**src/rtl/adc_interleave_seq.sv**
```systemverilog
// Round-robin channel sequencer for an 8:1 registered ADC interleaving mux.
// Tags each mux output sample with valid, channel and frame markers, aligned to the mux latency.
module adc_interleave_seq #(
    parameter int NUM_CH = 8,
    parameter int SEL_W  = 3,
    parameter int FRM_W  = 16
) (
    input  logic             clk,
    input  logic             GlobalReset,
    input  logic             start,
    input  logic             stop,
    input  logic [FRM_W-1:0] num_frames,
    input  logic             sample_en,
    output logic [SEL_W-1:0] x_adc_select,
    output logic             x_adc_valid,
    output logic [SEL_W-1:0] x_adc_ch,
    output logic             frame_start,
    output logic             frame_end,
    output logic             busy,
    output logic             done
);

    typedef enum logic [1:0] {
        ST_IDLE  = 2'd0,
        ST_RUN   = 2'd1,
        ST_DRAIN = 2'd2
    } state_t;

    state_t             r_state;
    state_t             w_state_nxt;
    logic [SEL_W-1:0]   r_sel;
    logic [FRM_W-1:0]   r_frm_cnt;
    logic [FRM_W-1:0]   r_num_frames;
    logic               r_stop_pending;
    logic               r_valid;
    logic [SEL_W-1:0]   r_ch;
    logic               r_fs;
    logic               r_fe;
    logic               r_done;

    logic               w_issue;
    logic               w_sel_last;
    logic               w_stop_req;
    logic               w_count_hit;
    logic               w_last;
    logic               w_stop_exit;

    assign w_issue     = (r_state == ST_RUN) && sample_en;
    assign w_sel_last  = (r_sel == SEL_W'(NUM_CH - 1));
    assign w_stop_req  = r_stop_pending || stop;
    assign w_count_hit = (r_num_frames != '0) && (r_frm_cnt == r_num_frames - FRM_W'(1));
    assign w_last      = w_issue && w_sel_last && (w_stop_req || w_count_hit);
    // A stop with no sample yet taken in the current frame can leave without a drain cycle.
    assign w_stop_exit = (r_state == ST_RUN) && w_stop_req && (r_sel == '0) && !w_issue;

    // NOTE: every signal written here gets a default first, so no path can infer a latch.
    always_comb begin
        w_state_nxt = r_state;
        case (r_state)
            ST_IDLE:  if (start) w_state_nxt = ST_RUN;
            ST_RUN: begin
                if (w_last)           w_state_nxt = ST_DRAIN;
                else if (w_stop_exit) w_state_nxt = ST_IDLE;
            end
            ST_DRAIN: w_state_nxt = ST_IDLE;
            default:  w_state_nxt = ST_IDLE;
        endcase
    end

    // NOTE: sequential state uses non-blocking assignments so all registers update from pre-edge values.
    always_ff @(posedge clk or negedge GlobalReset) begin
        if (!GlobalReset) r_state <= ST_IDLE;
        else              r_state <= w_state_nxt;
    end

    always_ff @(posedge clk or negedge GlobalReset) begin
        if (!GlobalReset) begin
            r_sel          <= '0;
            r_frm_cnt      <= '0;
            r_num_frames   <= '0;
            r_stop_pending <= 1'b0;
            r_valid        <= 1'b0;
            r_ch           <= '0;
            r_fs           <= 1'b0;
            r_fe           <= 1'b0;
            r_done         <= 1'b0;
        end else begin
            // Output stage mirrors the mux's one-cycle registered latency.
            r_valid <= w_issue;
            r_ch    <= r_sel;
            r_fs    <= w_issue && (r_sel == '0);
            r_fe    <= w_issue && w_sel_last;
            r_done  <= (r_state == ST_RUN) && (w_state_nxt != ST_RUN);

            if ((r_state == ST_IDLE) && start) begin
                r_num_frames   <= num_frames;
                r_frm_cnt      <= '0;
                r_stop_pending <= 1'b0;
            end else if (r_state == ST_RUN) begin
                r_stop_pending <= w_stop_req;
            end

            if (w_issue) begin
                r_sel <= w_sel_last ? '0 : r_sel + SEL_W'(1);
                if (w_sel_last) r_frm_cnt <= r_frm_cnt + FRM_W'(1);
            end
        end
    end

    assign x_adc_select = r_sel;
    assign x_adc_valid  = r_valid;
    assign x_adc_ch     = r_ch;
    assign frame_start  = r_fs;
    assign frame_end    = r_fe;
    assign busy         = (r_state != ST_IDLE);
    assign done         = r_done;

endmodule

```
**config.mk**
```make
export PLATFORM = asap7
export DESIGN_NAME = adc_interleave_seq
export DESIGN_NICKNAME = d
export VERILOG_FILES = /design/src/rtl/adc_interleave_seq.sv
export SDC_FILE = /design/constraint.sdc
export NUM_CORES = 1
export LEC_CHECK = 0
export BUFFER_PORTS_ARGS = -buffer_cell BUFx2_ASAP7_75t_R
export CORE_MARGIN = 1
export CORE_UTILIZATION = 50
export CORNER = TC
export DETAILED_ROUTE_END_ITERATION = 10
export GPL_ROUTABILITY_DRIVEN = 0
export GPL_TIMING_DRIVEN = 0
export PLACE_DENSITY = 0.72
export SLEW_MARGIN = 20
export SYNTH_ARGS = -nofsm -noshare
export SYNTH_HDL_FRONTEND = slang
export SYNTH_SLANG_ARGS = --single-unit
```
**constraint.sdc**
```tcl
# times in ps, capacitances in fF
create_clock -name clk -period 925 [get_ports clk]
set_input_delay 92.5 -clock clk [delete_from_list [all_inputs] [get_ports clk]]
set_output_delay 92.5 -clock clk [all_outputs]
set_load 10 [all_outputs]
```
**asap7_excerpts/config.mk**
```make
# Some lines of asap7/config.mk
# A value set with ?= is a default, which the design's own settings replace.
export DONT_USE_CELLS          = *x1p*_ASAP7* *xp*_ASAP7*
export DONT_USE_CELLS          += SDF* ICG*
export PLACE_DENSITY ?= 0.60
export MIN_ROUTING_LAYER       ?= M2
export MIN_CLK_ROUTING_LAYER   ?= M4
export MAX_ROUTING_LAYER       ?= M7
```
**asap7_excerpts/tech.lef**
```lef
# Some lines of asap7/lef/asap7_tech_1x_201209.lef
LAYER M1
  TYPE ROUTING ;
  DIRECTION VERTICAL ;
  PITCH 0.036 ;
  WIDTH 0.018 ;
END M1
LAYER M2
  TYPE ROUTING ;
  DIRECTION HORIZONTAL ;
  WIDTH 0.018 ;
  PITCH 0.045 0.036 ;
END M2
LAYER M3
  TYPE ROUTING ;
  DIRECTION VERTICAL ;
  PITCH 0.036 ;
  WIDTH 0.018 ;
END M3
LAYER M4
  TYPE ROUTING ;
  DIRECTION HORIZONTAL ;
  PITCH 0.048 ;
  WIDTH 0.024 ;
END M4
LAYER M5
  TYPE ROUTING ;
  DIRECTION VERTICAL ;
  PITCH 0.048 ;
  WIDTH 0.024 ;
END M5
LAYER M6
  TYPE ROUTING ;
  DIRECTION HORIZONTAL ;
  PITCH 0.064 ;
  WIDTH 0.032 ;
END M6
LAYER M7
  TYPE ROUTING ;
  DIRECTION VERTICAL ;
  PITCH 0.064 ;
  WIDTH 0.032 ;
  TYPE ROUTING ;
  DIRECTION VERTICAL ;
END M7
# Some lines of asap7/lef/asap7sc7p5t_28_R_1x_220121a.lef
SITE asap7sc7p5t
  CLASS CORE ;
  SIZE 0.054 BY 0.270 ;
END asap7sc7p5t
```
**asap7_excerpts/setRC.tcl**
```tcl
# Some lines of asap7/setRC.tcl
# Resistance in kohm and capacitance in fF, per um of wire. Final timing uses extracted values instead.
set_layer_rc -layer M2 -resistance 4.62311E-02 -capacitance 1.84542E-01
set_layer_rc -layer M3 -resistance 3.63251E-02 -capacitance 1.53955E-01
set_layer_rc -layer M4 -resistance 2.03083E-02 -capacitance 1.89434E-01
set_layer_rc -layer M5 -resistance 1.93005E-02 -capacitance 1.71593E-01
set_layer_rc -layer M6 -resistance 1.18619E-02 -capacitance 1.76146E-01
set_layer_rc -layer M7 -resistance 1.25311E-02 -capacitance 1.47030E-01
set_wire_rc -signal -resistance 3.23151E-02 -capacitance 1.73323E-01
set_wire_rc -clock -resistance 5.13971E-02 -capacitance 1.44549E-01
```
**asap7_excerpts/cells.lib**
```liberty
/* An excerpt, not the whole library; the values are those that the flow read. Cells: for some kinds
   of gate, the type with the most total area after synthesis of run 1. Some cells of the worst
   setup path after layout of run 1 are included. Delay tables are given for some arcs of that path,
   cut to the rows and columns near its slews and loads. Further tables are examples, with their
   first few index points only. Units and nominal conditions, the same in each file, are given once.
   Other cells, attributes and tables are omitted. */
/* asap7/lib/NLDM/asap7sc7p5t_AO_RVT_TT_nldm_211120.lib.gz */
library (asap7sc7p5t_AO_RVT_TT_nldm_211120) {
  delay_model : table_lookup;
  capacitive_load_unit (1,ff);
  leakage_power_unit : "1pW";
  time_unit : "1ps";
  voltage_unit : "1V";
  nom_temperature : 25;
  nom_voltage : 0.7;
  operating_conditions (PVT_0P7V_25C) {
    process : 1;
    temperature : 25;
    voltage : 0.7;
  }
  lu_table_template (delay_template_7x7_x1) {
    variable_1 : input_net_transition;
    variable_2 : total_output_net_capacitance;
  }
  cell (AO21x1_ASAP7_75t_R) {
    area : 0.08748;
    leakage_power () {
      value : 121.333;
    }
    pin (Y) {
      direction : output;
      function : "(A1 * A2) + (B)";
      max_capacitance : 46.08;
      timing () {
        related_pin : "A2";
        timing_sense : positive_unate;
        timing_type : combinational;
        cell_rise (delay_template_7x7_x1) {
          index_1 ("10, 20");
          index_2 ("0.72, 1.44");
          values ( \
            "18.3292, 21.6238", \
            "21.2231, 24.5057" \
          );
        }
      }
    }
    pin (A1) {
      direction : input;
      capacitance : 0.556025;
    }
    pin (A2) {
      direction : input;
      capacitance : 0.57002;
    }
    pin (B) {
      direction : input;
      capacitance : 0.570737;
    }
  }
}
/* asap7/lib/NLDM/asap7sc7p5t_INVBUF_RVT_TT_nldm_220122.lib.gz */
library (asap7sc7p5t_INVBUF_RVT_TT_nldm_211120) {
  lu_table_template (delay_template_7x7_x1) {
    variable_1 : input_net_transition;
    variable_2 : total_output_net_capacitance;
  }
  cell (INVx1_ASAP7_75t_R) {
    area : 0.04374;
    pin (Y) {
      direction : output;
      function : "!A";
      max_capacitance : 46.08;
      timing () {
        related_pin : "A";
        timing_sense : negative_unate;
        timing_type : combinational;
        cell_rise (delay_template_7x7_x1) {
          index_1 ("10, 20, 40");
          index_2 ("0.72, 1.44");
          values ( \
            "8.69936, 11.6159", \
            "11.5932, 15.2686", \
            "15.6899, 20.6986" \
          );
        }
        cell_fall (delay_template_7x7_x1) {
          index_1 ("40, 80");
          index_2 ("0.72, 1.44");
          values ( \
            "13.269, 17.8226", \
            "17.3575, 23.7179" \
          );
        }
      }
    }
    pin (A) {
      direction : input;
      capacitance : 0.619928;
    }
  }
}
/* asap7/lib/NLDM/asap7sc7p5t_SEQ_RVT_TT_nldm_220123.lib */
library (asap7sc7p5t_SEQ_RVT_TT_nldm_220123) {
  lu_table_template (delay_template_7x7) {
    variable_1 : input_net_transition;
    variable_2 : total_output_net_capacitance;
  }
  power_lut_template (passive_power_template_7x1) {
    variable_1 : input_transition_time;
  }
  cell (DFFASRHQNx1_ASAP7_75t_R) {
    area : 0.37908;
    leakage_power () {
      value : 288.555;
    }
    pin (QN) {
      direction : output;
      function : "IQN";
      max_capacitance : 46.08;
      timing () {
        related_pin : "CLK";
        timing_sense : non_unate;
        timing_type : rising_edge;
        cell_rise (delay_template_7x7) {
          index_1 ("40, 80, 160");
          index_2 ("2.88, 5.76");
          values ( \
            "75.668, 89.7751", \
            "83.5705, 97.6775", \
            "94.3048, 108.414" \
          );
        }
      }
    }
    pin (CLK) {
      direction : input;
      capacitance : 0.462899;
      internal_power () {
        when : "(!D * !RESETN * !SETN * !QN)";
        rise_power (passive_power_template_7x1) {
          index_1 ("5, 10");
          values ( \
            "0.267014, 0.264108" \
          );
        }
      }
    }
    pin (D) {
      direction : input;
      capacitance : 0.561679;
    }
    pin (RESETN) {
      direction : input;
      capacitance : 0.73979;
    }
    pin (SETN) {
      direction : input;
      capacitance : 1.07945;
    }
    ff (IQN,IQNN) {
      clear : "!SETN";
      clocked_on : "CLK";
      next_state : "!D";
      preset : "!RESETN";
    }
  }
}
/* asap7/lib/NLDM/asap7sc7p5t_SIMPLE_RVT_TT_nldm_211120.lib.gz */
library (asap7sc7p5t_SIMPLE_RVT_TT_nldm_211120) {
  lu_table_template (delay_template_7x7_x1) {
    variable_1 : input_net_transition;
    variable_2 : total_output_net_capacitance;
  }
  cell (OR4x1_ASAP7_75t_R) {
    area : 0.10206;
    pin (Y) {
      direction : output;
      function : "(A) + (B) + (C) + (D)";
      max_capacitance : 46.08;
      timing () {
        related_pin : "D";
        timing_sense : positive_unate;
        timing_type : combinational;
        cell_fall (delay_template_7x7_x1) {
          index_1 ("10, 20, 40");
          index_2 ("0.72, 1.44, 2.88, 5.76");
          values ( \
            "37.6846, 41.7428, 48.3407, 59.393", \
            "39.549, 43.6281, 50.2253, 61.2706", \
            "42.9612, 47.0284, 53.5922, 64.6341" \
          );
        }
      }
    }
    pin (A) {
      direction : input;
      capacitance : 0.596175;
    }
    pin (B) {
      direction : input;
      capacitance : 0.551855;
    }
    pin (C) {
      direction : input;
      capacitance : 0.547777;
    }
    pin (D) {
      direction : input;
      capacitance : 0.567232;
    }
  }
  cell (OR5x1_ASAP7_75t_R) {
    area : 0.11664;
    pin (Y) {
      direction : output;
      function : "(A) + (B) + (C) + (D) + (E)";
      max_capacitance : 46.08;
      timing () {
        related_pin : "E";
        timing_sense : positive_unate;
        timing_type : combinational;
        cell_fall (delay_template_7x7_x1) {
          index_1 ("10, 20, 40");
          index_2 ("2.88, 5.76");
          values ( \
            "58.3369, 70.1981", \
            "60.2208, 72.0801", \
            "63.4548, 75.3126" \
          );
        }
      }
    }
    pin (A) {
      direction : input;
      capacitance : 0.516661;
    }
    pin (B) {
      direction : input;
      capacitance : 0.469667;
    }
    pin (C) {
      direction : input;
      capacitance : 0.468006;
    }
    pin (D) {
      direction : input;
      capacitance : 0.468636;
    }
    pin (E) {
      direction : input;
      capacitance : 0.505944;
    }
  }
  cell (XOR2x2_ASAP7_75t_R) {
    area : 0.16038;
    leakage_power () {
      value : 239.295;
    }
    pin (Y) {
      direction : output;
      function : "(A * !B) + (!A * B)";
      max_capacitance : 92.16;
    }
    pin (A) {
      direction : input;
      capacitance : 0.920837;
    }
    pin (B) {
      direction : input;
      capacitance : 0.972031;
    }
  }
}
```
# After elaboration in Yosys (flattened, before gate mapping)
# Cells that the tools add are included.
[word_totals]
reg_bits = 45
inputBits = 21
elab_cells = 45
[classes]
add_sub_neg = 3
eq_ne = 4
reduce_logical = 18
mux = 10
[ops]
columns = ["cell", "count"]
rows = [
  ["$mux W16", 3],
  ["$add A16 B1 Y16 const B", 1],
  ["$eq A16 B16 Y1", 1],
  ["$reduce_bool A16 Y1", 1],
  ["$sub A16 B1 Y16 const B", 1],
  ["$logic_and A1 B1 Y1", 10],
  ["$mux W2", 3],
  ["$pmux W2 S2", 1],
  ["$reduce_bool A2 Y1", 2],
  ["$add A3 B1 Y3 const B", 1],
  ["$eq A3 B3 Y1 const B", 1],
  ["$logic_not A3 Y1", 1],
  ["$mux W3", 1],
  ["$eq A2 B1 Y1 const B", 1],
  ["$logic_not A2 Y1", 1],
  ["$logic_or A1 B1 Y1", 2],
  ["$mux W1", 2],
  ["$ne A2 B1 Y1 const B", 1],
  ["$logic_not A1 Y1", 1],
]

# Longest topological paths before layout
# Gate-level depths: netlist of run 1.
[depth]
depth_word = 9
depth_mapped = 8
depth_no_buf = 8

# Worst setup path after synthesis of run 1
# No wires, ideal clock.
[synth_path]
path_type = "input-to-reg"
from = "in sample_en"
to = "reg r_frm_cnt[8]"
arrival_time_ps = 341.8
n_path_buf = 0
path_slack_ps = 574.5
cell_stages = 7
setup_time_ps = 8.7
t_required_ps = 916.3
path_cell_list = "INVx1 OR5x1 OR4x1 OR4x1 OR4x1 AND3x1 AO21x1"
[synth_via]
elab_chain_len = 2
[synth_lines]
columns = ["item", "line", "rtl"]
rows = [
  ["start: declaration", "13", "input logic sample_en,"],
  ["$logic_and A1 B1 Y1", "48", "assign w_issue = (r_state == ST_RUN) && sample_en;"],
  ["$mux W16", "103", "if (w_issue) begin"],
  ["end signal: assignment", "105", "if (w_sel_last) r_frm_cnt <= r_frm_cnt + FRM_W'(1);"],
  ["end: declaration", "32", "logic [FRM_W-1:0] r_frm_cnt;"],
]
# Every way passes these cells.
# A chain may end at the register's enable or synchronous reset.

# Worst setup path in the final report of run 1
[layout_path]
from = "reg r_state[1]"
to = "reg r_frm_cnt[8]"
[layout_via]
elab_chain_len = 5
word_cells_on_any_way = 7
classes_between = "eq/ne: 1; mux: 3; reduce/logical: 3"
[layout_lines]
columns = ["item", "line", "rtl"]
rows = [
  ["start: declaration", "29", "state_t r_state;"],
  ["start signal: assignment", "73", "else r_state <= w_state_nxt;"],
  ["$logic_not A2 Y1", "95", "if ((r_state == ST_IDLE) && start) begin"],
  ["$logic_and A1 B1 Y1", "95", ""],
  ["$mux W16", "95", ""],
  ["$mux W16", "105", ""],
  ["$mux W16 *", "103", ""],
]
# Mark *: on every way between the ends. The rest lies on a longest branch, timed or not.

# Use of the excerpt's cells after synthesis of run 1
[synth_cells_by_type]
columns = ["cell", "count", "area_um2"]
rows = [
  ["DFFASRHQNx1", 45, 17.059],
  ["AO21x1", 26, 2.274],
  ["XOR2x2", 14, 2.245],
  ["INVx1", 35, 1.531],
  ["OR4x1", 5, 0.510],
  ["OR5x1", 3, 0.350],
  ["types not in the excerpt (19)", 129, 13.049],
  ["total", 257, 37.019],
]

# Worst setup path after layout of run 1, arc by arc
# Loads are pin plus wire capacitance. Wire resistance can move a delay away from a plain table lookup.
[layout_launch]
path_type = "reg-to-reg"
launch_clock_arrival_ps = 56.8
[layout_path_arcs]
columns = ["cell", "pins", "edge_in_out", "input_wire_delay_ps", "input_transition_ps", "fanout", "load_cap_fF", "arc_delay_ps", "t_out_ps"]
rows = [
  ["DFFASRHQNx1", "CLK to QN", "rise to rise", 0.0, 43.5, 5, 3.88, 81.0, 137.8],
  ["INVx1", "A to Y", "rise to fall", 0.5, 49.3, 2, 1.18, 17.4, 155.7],
  ["OR5x1", "E to Y", "fall to fall", 0.1, 19.2, 5, 3.60, 62.8, 218.5],
  ["OR4x1", "D to Y", "fall to fall", 0.7, 38.1, 5, 3.65, 56.1, 275.2],
  ["OR4x1", "D to Y", "fall to fall", 0.4, 35.5, 5, 3.60, 55.4, 331.0],
  ["OR4x1", "D to Y", "fall to fall", 0.4, 35.3, 2, 1.42, 46.0, 377.4],
  ["INVx1", "A to Y", "fall to rise", 0.1, 19.6, 1, 0.62, 11.0, 388.5],
  ["AO21x1", "A2 to Y", "rise to rise", 0.0, 11.5, 1, 0.61, 18.2, 406.8],
]
[layout_capture]
arrival_time_ps = 406.8
t_required_ps = 964.1
path_slack_ps = 557.3

==> out/qor.yml, run 1 <==
flow.area_growth_from_synthesis_pct: 18.1
worstSkewPairLatency_ps: 57
cts.root.buffer_cell: "BUFx2_ASAP7_75t_R"
largest_net_degree_at_the_start_of_global_routing: 46
synth_cell_type_count: 25
critical-path-slowest-cell: "DFFASRHQNx1_ASAP7_75t_R"
power.share.switching_pct: 42.3
share_of_synthesized_area_occupied_by_flip_flops_and_latches_pct: 46.1
placed_cell_area_sq_um: 43.0
combPwrFrac_pct: 50.4
synth_cells: 257
internal-power_uw: 145
grt_use_total_pct: 7.19
route.detailed.drc: 0
unrepaired_setup_endpoints_after_global_routing: "false"
clk_pin_slew_ps: 44
cpPeakStageDelay_ps: 81
synth.area.top_cells: "DFFASRHQNx1_ASAP7_75t_R, AO21x1_ASAP7_75t_R, XOR2x2_ASAP7_75t_R"
critical_path.startpoint_type: "flop"
number_of_buffers_and_inverters_on_the_critical_path: 2
sequentialPowerShare_pct: 37.7
synth.yosys.warnings: 1
timing.critical_path.cells: "INVx1 > OR5x1 > OR4x1 > OR4x1 > OR4x1 > INVx1 > AO21x1"
core_sq_um: 71.4
clkPwrFrac_pct: 11.9
timing.final.setup_violations: 0
ys_ff_latch: 45
cts_repair_resize_count: 0
number_of_rows_created_at_floorplan: 31
routed-via-count: 2465
report.final.slew_viol_count: 0
total_power_uw: 251
totalWireLength_microns: 610
fmaxAchievable_ghz: 2.72
grt_pass1_vias: 2342
cpLargestDelayFamily: "simple AND/OR/NAND/NOR gates"
final_min_period_over_clock_period_pct: 39.8
cp_data_required_time_ps: 964
cts_tree: "done"
htree_levels: 2
synth_top_area_share_pct: 46.1
peakVddDrop_mv: 1.25
setup_total_negative_slack_ps: 0
ant_nets: 0
max-slew-margin-rel_pct: 38.1
finalHoldViolations: 0
crit_arrival_ps: 407
grt_pass1_wl_microns: 1040
holdCritPathClass: "in2reg"
post-route-cell-area_sq_um: 43.7
floorplan.die_area_sq_um: 112
period_needed_ps: 368
viasPerCell: 6.13
cts_hold_buffers: 0
ios: 32
cp_common_cell: "OR4x1_ASAP7_75t_R"
clock-skew-final_ps: 6.68
switchingPower_uw: 106
p_leak_uw: 0.0284
status: "finished clean"
path_max_fanout: 5
timing.max_cap.violations: 0
diodes_inserted: 0
endpoint_kind: "flop"
place.detailed.hpwl_microns: 463
numCtsBuffers: 5
crit_type: "reg2reg"
initial_core_utilization_pct: 51.8
dieWidth_microns: 10.6
post_route_cells_drive_above_1_share_pct: 31.2
cts.path.max_buffers: 2
postSynthAreaPerCell_sq_um: 0.144
grt.overflow.total: 0
number_of_nets_in_the_layout: 360
power_per_cell_area_nw_per_um2: 5740
syn_area_sq_um: 37.0
final_core_utilization_pct: 61.2
timing.hold.ws_ps: 48.4
drtPass1Iterations: 3
iter_0_drt_violations: 35
worst_slew_pin_slew_ps: 198
netlist.top_cell.by_area: "DFFASRHQNx1_ASAP7_75t_R"
clock_sink_count: 45
io_buffers: 31
cts.repair_timing.setup_buffer_count: 0
die_h_microns: 10.6
routedWlPerCell_microns: 1.52
[cell type report]
type	instances	area, sq um
tap	62	1.81
tie	45	1.97
buffer	11	0.816
clock buffer	6	0.569
sequential	45	17.1
clock inverter	2	0.146
inverter	35	1.53
fill	407	27.7
timing repair buffer	31	2.26
multi-input combinational	165	17.6
[layout by cell type (no fill, tap or decap), types with 4 or more instances in the layout]
cell,netlist,routed
NOR3x1_ASAP7_75t_R,4,4
XNOR2x2_ASAP7_75t_R,12,12
OA211x2_ASAP7_75t_R,7,7
OA21x2_ASAP7_75t_R,10,10
XOR2x2_ASAP7_75t_R,14,14
NOR2x1_ASAP7_75t_R,19,19
TIEHIx1_ASAP7_75t_R,1,45
BUFx2_ASAP7_75t_R,10,46
AND2x2_ASAP7_75t_R,6,6
OR4x1_ASAP7_75t_R,5,5
OR2x2_ASAP7_75t_R,7,7
DFFASRHQNx1_ASAP7_75t_R,45,45
INVx1_ASAP7_75t_R,35,35
AO21x1_ASAP7_75t_R,26,26
NAND2x1_ASAP7_75t_R,9,9
OR3x1_ASAP7_75t_R,4,4
AND4x1_ASAP7_75t_R,9,9
AND3x1_ASAP7_75t_R,23,23
[metrics by stage]
step                worst slack (ps)  std cells
floorplan                        574        301
global placement                 540        394
detailed placement               540        394
CTS                              558        402
global route                     546        402
finish                           557        402
[routing by layer]
layer  routed length, microns  up-vias  global-route usage, %
M1                          -      974                      -
M2                        250     1372                   16.5
M3                        298       96                   14.3
M4                         40       23                   2.10
M5                         20        0                   2.27
M6                          0        0                      0
M7                          0        -                      0
[worst register-to-register path: cells and delay by family, from the launching register on]
kind	cells	stage delay, ps
buffers and inverters	2	29
AO/OA/AOI/OAI	1	18
flip-flops	1	81
AND/OR/NAND/NOR	4	222
[cells by family (layout without fill, tap and decap cells)]
logic type | count (synthesis) | count (layout) | synth area share [%]
compound gates | 46 | 46 | 12.2
simple gates | 93 | 93 | 24.0
buf+inv | 46 | 85 | 6.34
flops | 45 | 45 | 46.1
xor+xnor | 26 | 26 | 11.3
other cells | 1 | 45 | 0.118
[cell usage after synthesis]
master,n
AO21x1_ASAP7_75t_R,26
OR2x2_ASAP7_75t_R,7
NOR2x1_ASAP7_75t_R,19
OR4x1_ASAP7_75t_R,5
AND3x1_ASAP7_75t_R,23
OA21x2_ASAP7_75t_R,10
INVx1_ASAP7_75t_R,35
TIEHIx1_ASAP7_75t_R,1
BUFx3_ASAP7_75t_R,1
OR5x1_ASAP7_75t_R,3
XOR2x2_ASAP7_75t_R,14
AND2x2_ASAP7_75t_R,6
AOI211x1_ASAP7_75t_R,1
AND4x1_ASAP7_75t_R,9
OA211x2_ASAP7_75t_R,7
DFFASRHQNx1_ASAP7_75t_R,45
NAND3x1_ASAP7_75t_R,1
NAND2x1_ASAP7_75t_R,9
AND5x1_ASAP7_75t_R,3
NOR3x1_ASAP7_75t_R,4
OR3x1_ASAP7_75t_R,4
OAI21x1_ASAP7_75t_R,1
BUFx2_ASAP7_75t_R,10
AOI21x1_ASAP7_75t_R,1
XNOR2x2_ASAP7_75t_R,12
[power groups by stage]
stage | combinational [uW] | sequential [uW] | clock, uW
floorplan | 111 | 93.3 | 0
global placement | 126 | 96.3 | 0
detailed placement | 127 | 96.4 | 0
CTS | 127 | 94.7 | 30.2
global route | 132 | 96.3 | 31.8
finish | 126 | 94.7 | 29.8
[registers in the layout (all words and copies together), names as in the netlist]
register / count
x_adc_ch: 3
frame_start: 1
r_state: 2
r_stop_pending: 1
x_adc_select: 3
r_num_frames: 16
x_adc_valid: 1
frame_end: 1
r_frm_cnt: 16
done: 1
[worst paths after layout]
check	start	end	slack (ps)	cells past startpoint
max	r_state[1]	r_frm_cnt[8]	557	7
min	num_frames[1]	r_num_frames[1]	48	2
max reg2reg	r_state[1]	r_frm_cnt[8]	557	7
min reg2reg	x_adc_select[1]	x_adc_ch[1]	64	1
max in group asynchronous	GlobalReset	r_num_frames[9]	815	1
min in group asynchronous	GlobalReset	r_frm_cnt[4]	69	1
No activity file was read; power rests on OpenSTA's default activity.
==> run 2: changes to the inputs <==
==> constraint.sdc (replaced) <==
# times in ps, capacitances in fF
create_clock -name clk -period 360 [get_ports clk]
set_input_delay 36 -clock clk [delete_from_list [all_inputs] [get_ports clk]]
set_output_delay 36 -clock clk [all_outputs]
set_load 10 [all_outputs]
==> run 2 against run 1 <==
Critical path depth unchanged. Sequential share of layout area down 1.4 points. Register-to-register slack worse by 540 ps. Final area up 3.7%. Combinational power rose to 2.7 times the previous value. Utilization up 2.3 points. Critical endpoint is now r_frm_cnt[15]. Sequential power rose to 2.5 times the previous value. Flip-flop and latch count unchanged. First-iteration DRC count up 20%. Largest cell class unchanged. Non-clock buffer count up 21. Hold slack worse by 42 ps. Highest routed layer unchanged.
==> out/qor.yml, run 2 (synthesis gave the netlist of run 1 again) <==
top_regs: "r_frm_cnt x16, r_num_frames x16"
worst_slew_pin_slew_ps: 198
diodes_inserted: 0
htree_levels: 2
cts.path.max_buffers: 2
final_min_period_over_clock_period_pct: 96.3
iter_0_drt_violations: 42
critPathLaunch: "r_state[0]"
commonest_non_fill_non_tap_cell_in_the_layout: "BUFx2_ASAP7_75t_R"
route.m3.wl_microns: 305
setup_total_negative_slack_ps: 0
flow.area_growth_from_synthesis_pct: 22.5
most_used_cells_in_the_layout_excluding_fill_and_tap_cells: "BUFx2_ASAP7_75t_R, DFFASRHQNx1_ASAP7_75t_R, TIEHIx1_ASAP7_75t_R"
cp_data_required_time_ps: 414
finalHoldViolations: 0
timing.final.ws_setup_ps: 13.5
clock_sink_count: 45
timing.max_cap.violations: 0
clock-skew-final_ps: 6.61
route.detailed.drc: 0
route.layer.m2.wl_microns: 251
cts.root.buffer_cell: "BUFx2_ASAP7_75t_R"
critical_path.startpoint_type: "flop"
r2r-start: "r_state[0]"
period_needed_ps: 347
crit_arrival_ps: 401
max-slew-margin-rel_pct: 38.1
grt_use_total_pct: 7.28
grt_pass1_wl_microns: 1060
initial_core_utilization_pct: 51.8
ant_nets: 0
largest_net_degree_at_the_start_of_global_routing: 46
floorplan.die_area_sq_um: 112
drtPass1Iterations: 3
dieWidth_microns: 10.6
report.final.slew_viol_count: 0
core_sq_um: 71.4
crit_type: "reg2reg"
m4_length_microns: 47
number_of_nets_in_the_layout: 381
place.detailed.hpwl_microns: 463
viasPerCell: 6.02
p_leak_uw: 0.0302
timing.hold.ws_ps: 6.52
io_buffers: 31
post-route-cell-area_sq_um: 45.3
final_core_utilization_pct: 63.5
path_max_fanout: 9
post-place-ws_ps: 2.32
holdCritPathClass: "in2reg"
grt.overflow.total: 0
clk_pin_slew_ps: 44
unrepaired_setup_endpoints_after_global_routing: "false"
post_route_cells_drive_above_1_share_pct: 35.2
totalWireLength_microns: 626
peakVddDrop_mv: 3.21
worstSkewPairLatency_ps: 57
cts_tree: "done"
fmaxAchievable_ghz: 2.89
placed_cell_area_sq_um: 43.0
number_of_rows_created_at_floorplan: 31
routed-via-count: 2548
top_signal_layer_used: "M5"
die_h_microns: 10.6
worst_hold_startpoint: "stop"
timing.final.setup_violations: 0
endpoint_kind: "flop"
routedWlPerCell_microns: 1.48
ios: 32
numCtsBuffers: 5
status: "finished clean"
power_per_cell_area_nw_per_um2: 14600
grt_pass1_vias: 2379
[run 2: changes by cell type in the layout (fill, tap and decap cells not counted)]
| cell | before | now |
|---|---|---|
| BUFx2_ASAP7_75t_R | 46 | 61 |
| BUFx3_ASAP7_75t_R | 1 | 7 |
[run 2: cell type report]
class,instances,area (sq um)
tie cells,45,1.97
inverters,35,1.53
fillers,406,26.1
plain buffers,11,0.816
flip-flops and latches,45,17.1
clock buffers,6,0.569
well taps,62,1.81
multi-input cells,165,17.6
repair buffers,52,3.88
clock inverters,2,0.146
[run 2: where the power goes]
part	internal, uW	switching [uW]	total, uW
clock network	28.1	48.6	76.7
logic	168	175	343
registers	187	53.2	241
total	383	276	660
[run 2: per-layer routing]
layer  up-vias  track usage, %
M2        1394            16.6
M1        1016               -
M4          23            2.18
M5           0            2.19
M7           -               0
M6           0               0
M3         115            14.6
[run 2: worst max-delay path: stages, from the launching register on]
cell and delay (ps):
DFFASRHQNx1_ASAP7_75t_R 79, OR5x1_ASAP7_75t_R 66, OR4x1_ASAP7_75t_R 44, BUFx3_ASAP7_75t_R 29
OR3x1_ASAP7_75t_R 37, OR2x2_ASAP7_75t_R 32, OA211x2_ASAP7_75t_R 33, AO21x1_ASAP7_75t_R 23
[run 2: repair_timing]
action,CTS,global route
pin swaps,0,2
setup buffers,1,5
endpoints found under the setup margin,2,3
hold buffers,15,0
gates resized for setup,0,0
hold endpoints to repair,15,0
[run 2: path summary, 6_finish.rpt]
path,end,slack (ps),cells after the start
setup / recovery,r_frm_cnt[15],13,7
hold reg to reg,x_adc_ch[1],64,1
min in group asynchronous,r_frm_cnt[4],12,1
setup reg to reg,r_frm_cnt[15],13,7
hold / removal,r_stop_pending,7,4
max in group asynchronous,r_frm_cnt[8],307,1
[run 2: per-stage QoR]
| step | cells | power, uW |
|---|---|---|
| 5_1_grt | 423 | 683 |
| 6_report | 423 | 660 |
| 3_5_place_dp | 394 | 573 |
| 4_1_cts | 418 | 650 |
| 3_3_place_gp | 394 | 570 |
| 2_1_floorplan | 301 | 524 |
==> run 3: changes to the inputs <==
--- a/config.mk
+++ b/config.mk
@@ -9,6 +9,7 @@
 export CORE_MARGIN = 1
 export CORE_UTILIZATION = 50
 export CORNER = TC
+export CTS_BUF_LIST = BUFx16f_ASAP7_75t_R
 export DETAILED_ROUTE_END_ITERATION = 10
 export GPL_ROUTABILITY_DRIVEN = 0
 export GPL_TIMING_DRIVEN = 0
==> run 3 against run 2 <==
Flip-flop and latch count unchanged. Clock-buffer cell count decreased by 1. Via count shrank 1.8%. Sequential share of layout area increased by 0.37 points. Non-clock buffer count is 20 lower. Clock power rose by 110%. Final area fell by 0.96%. Clock skew decreased by 3.6 ps. Register-to-register slack got worse by 4 ps. Critical endpoint is now done. Largest cell class unchanged. Largest power group unchanged.
==> out/qor.yml, run 3 (synthesis gave the netlist of run 1 again) <==
status: "finished clean"
p_leak_uw: 0.0306
cts.path.max_buffers: 2
floorplan.die_area_sq_um: 112
period_needed_ps: 350
totalWireLength_microns: 623
htree_levels: 2
viasPerCell: 6.21
number_of_rows_created_at_floorplan: 31
unrepaired_setup_endpoints_after_global_routing: "false"
critical_path.startpoint_type: "flop"
internal-power_uw: 445
diodes_inserted: 0
initial_core_utilization_pct: 51.8
peakVddDrop_mv: 4.65
power.share.switching_pct: 39.0
routed-via-count: 2503
clock_sink_count: 45
endpoint_kind: "flop"
flow.area_growth_from_synthesis_pct: 21.3
timing.max_cap.violations: 0
grt_pass1_wl_microns: 1050
cp_data_required_time_ps: 382
grtUsagem4_pct: 2.32
busiest_layer: "M2"
post_route_cells_drive_above_1_share_pct: 31.4
total_power_uw: 730
dieWidth_microns: 10.6
combPwrFrac_pct: 44.8
clk_pin_slew_ps: 13
grt_pass1_vias: 2354
sequentialPowerShare_pct: 33.6
number_of_buffers_and_inverters_on_the_critical_path: 1
die_h_microns: 10.6
io_buffers: 31
max-slew-margin-rel_pct: 38.5
crit_type: "reg2reg"
crit_arrival_ps: 373
critical-path-slowest-cell: "DFFASRHQNx1_ASAP7_75t_R"
setup_total_negative_slack_ps: 0
path_max_fanout: 10
holdCritPathClass: "in2reg"
clock-skew-final_ps: 2.98
worst_slew_pin_slew_ps: 197
route.detailed.drc: 0
core_sq_um: 71.4
cpLargestDelayFamily: "simple AND/OR/NAND/NOR gates"
final_min_period_over_clock_period_pct: 97.3
grt.overflow.total: 0
power_per_cell_area_nw_per_um2: 16300
number_of_nets_in_the_layout: 361
timing.critical_path.cells: "AND4x1 > BUFx2 > AND5x1 > XNOR2x2 > AND2x2 > AND5x1 > AO21x1 > AND2x2"
placed_cell_area_sq_um: 43.0
most_used_cells_in_the_layout_excluding_fill_and_tap_cells: "DFFASRHQNx1_ASAP7_75t_R, TIEHIx1_ASAP7_75t_R, BUFx2_ASAP7_75t_R"
ios: 32
grt_use_total_pct: 7.27
cts_repair_resize_count: 0
ant_nets: 0
timing.final.setup_violations: 0
drtPass1Iterations: 2
grtUsagem2_pct: 16.6
worstSkewPairLatency_ps: 41
cts_tree: "done"
cpPeakStageDelay_ps: 80
iter_0_drt_violations: 28
routedWlPerCell_microns: 1.55
top_regs: "r_frm_cnt x16, r_num_frames x16"
cts.root.buffer_cell: "BUFx16f_ASAP7_75t_R"
fmaxAchievable_ghz: 2.85
largest_net_degree_at_the_start_of_global_routing: 46
numCtsBuffers: 5
place.detailed.hpwl_microns: 463
grt.m3_usage_pct: 14.7
post-route-cell-area_sq_um: 44.9
report.final.slew_viol_count: 0
finalHoldViolations: 0
clkPwrFrac_pct: 21.6
switchingPower_uw: 284
[run 3: changes by cell type in the layout (fill, tap and decap cells not counted), sizes merged]
cell / change
BUF: -21
INV: +1
[run 3: power by group through the flow]
stage,clock (uW),sequential [uW],combinational (uW)
floorplan,0,240,284
global placement,0,247,323
detailed placement,0,248,325
CTS,159,245,328
global route,163,250,341
finish,158,245,327
[run 3: path summary, 6_finish.rpt]
path | start | to | slack, ps | cells after the start
min | num_frames[7] | r_num_frames[7] | 16 | 2
max | r_num_frames[2] | done | 10 | 8
max in group asynchronous | GlobalReset | r_num_frames[13] | 289 | 1
min reg2reg | x_adc_select[1] | x_adc_ch[1] | 66 | 1
min in group asynchronous | GlobalReset | r_frm_cnt[4] | 31 | 1
max reg2reg | r_num_frames[2] | done | 10 | 8
[run 3: layout make-up]
| class | instances | area, sq um |
|---|---|---|
| Fill cell | 403 | 26.5 |
| Multi-Input combinational cell | 165 | 17.6 |
| Sequential cell | 45 | 17.1 |
| Timing Repair Buffer | 32 | 2.35 |
| Tie cell | 45 | 1.97 |
| Tap cell | 62 | 1.81 |
| Clock buffer | 5 | 1.60 |
| Inverter | 35 | 1.53 |
| Buffer | 11 | 0.816 |
| Clock inverter | 3 | 0.204 |
[run 3: stage by stage]
step                worst slack, ps  std cells  util [%]  hold slack, ps
floorplan                      22.3        301         -            14.8
CTS                            11.9        403      62.9            15.7
global placement               4.17        394      60.2            60.5
finish                         9.69        403      62.9            15.6
detailed placement             2.32        394      60.2            60.8
global route                   2.90        403      62.9            15.9
[run 3: metal layers]
metal / part of all wire (%) / up-vias / wire length [microns]
M4: 6.4 / 20 / 40
M5: 2.7 / 0 / 17
M3: 50 / 106 / 310
M7: 0 / - / 0
M2: 41 / 1401 / 254
M1: - / 976 / -
M6: 0 / 0 / 0
[run 3: what timing repair did]
| action | CTS | global route |
|---|---|---|
| endpoints found under the setup margin | 2 | 0 |
| setup buffers | 1 | 0 |
| hold buffers | 0 | 0 |
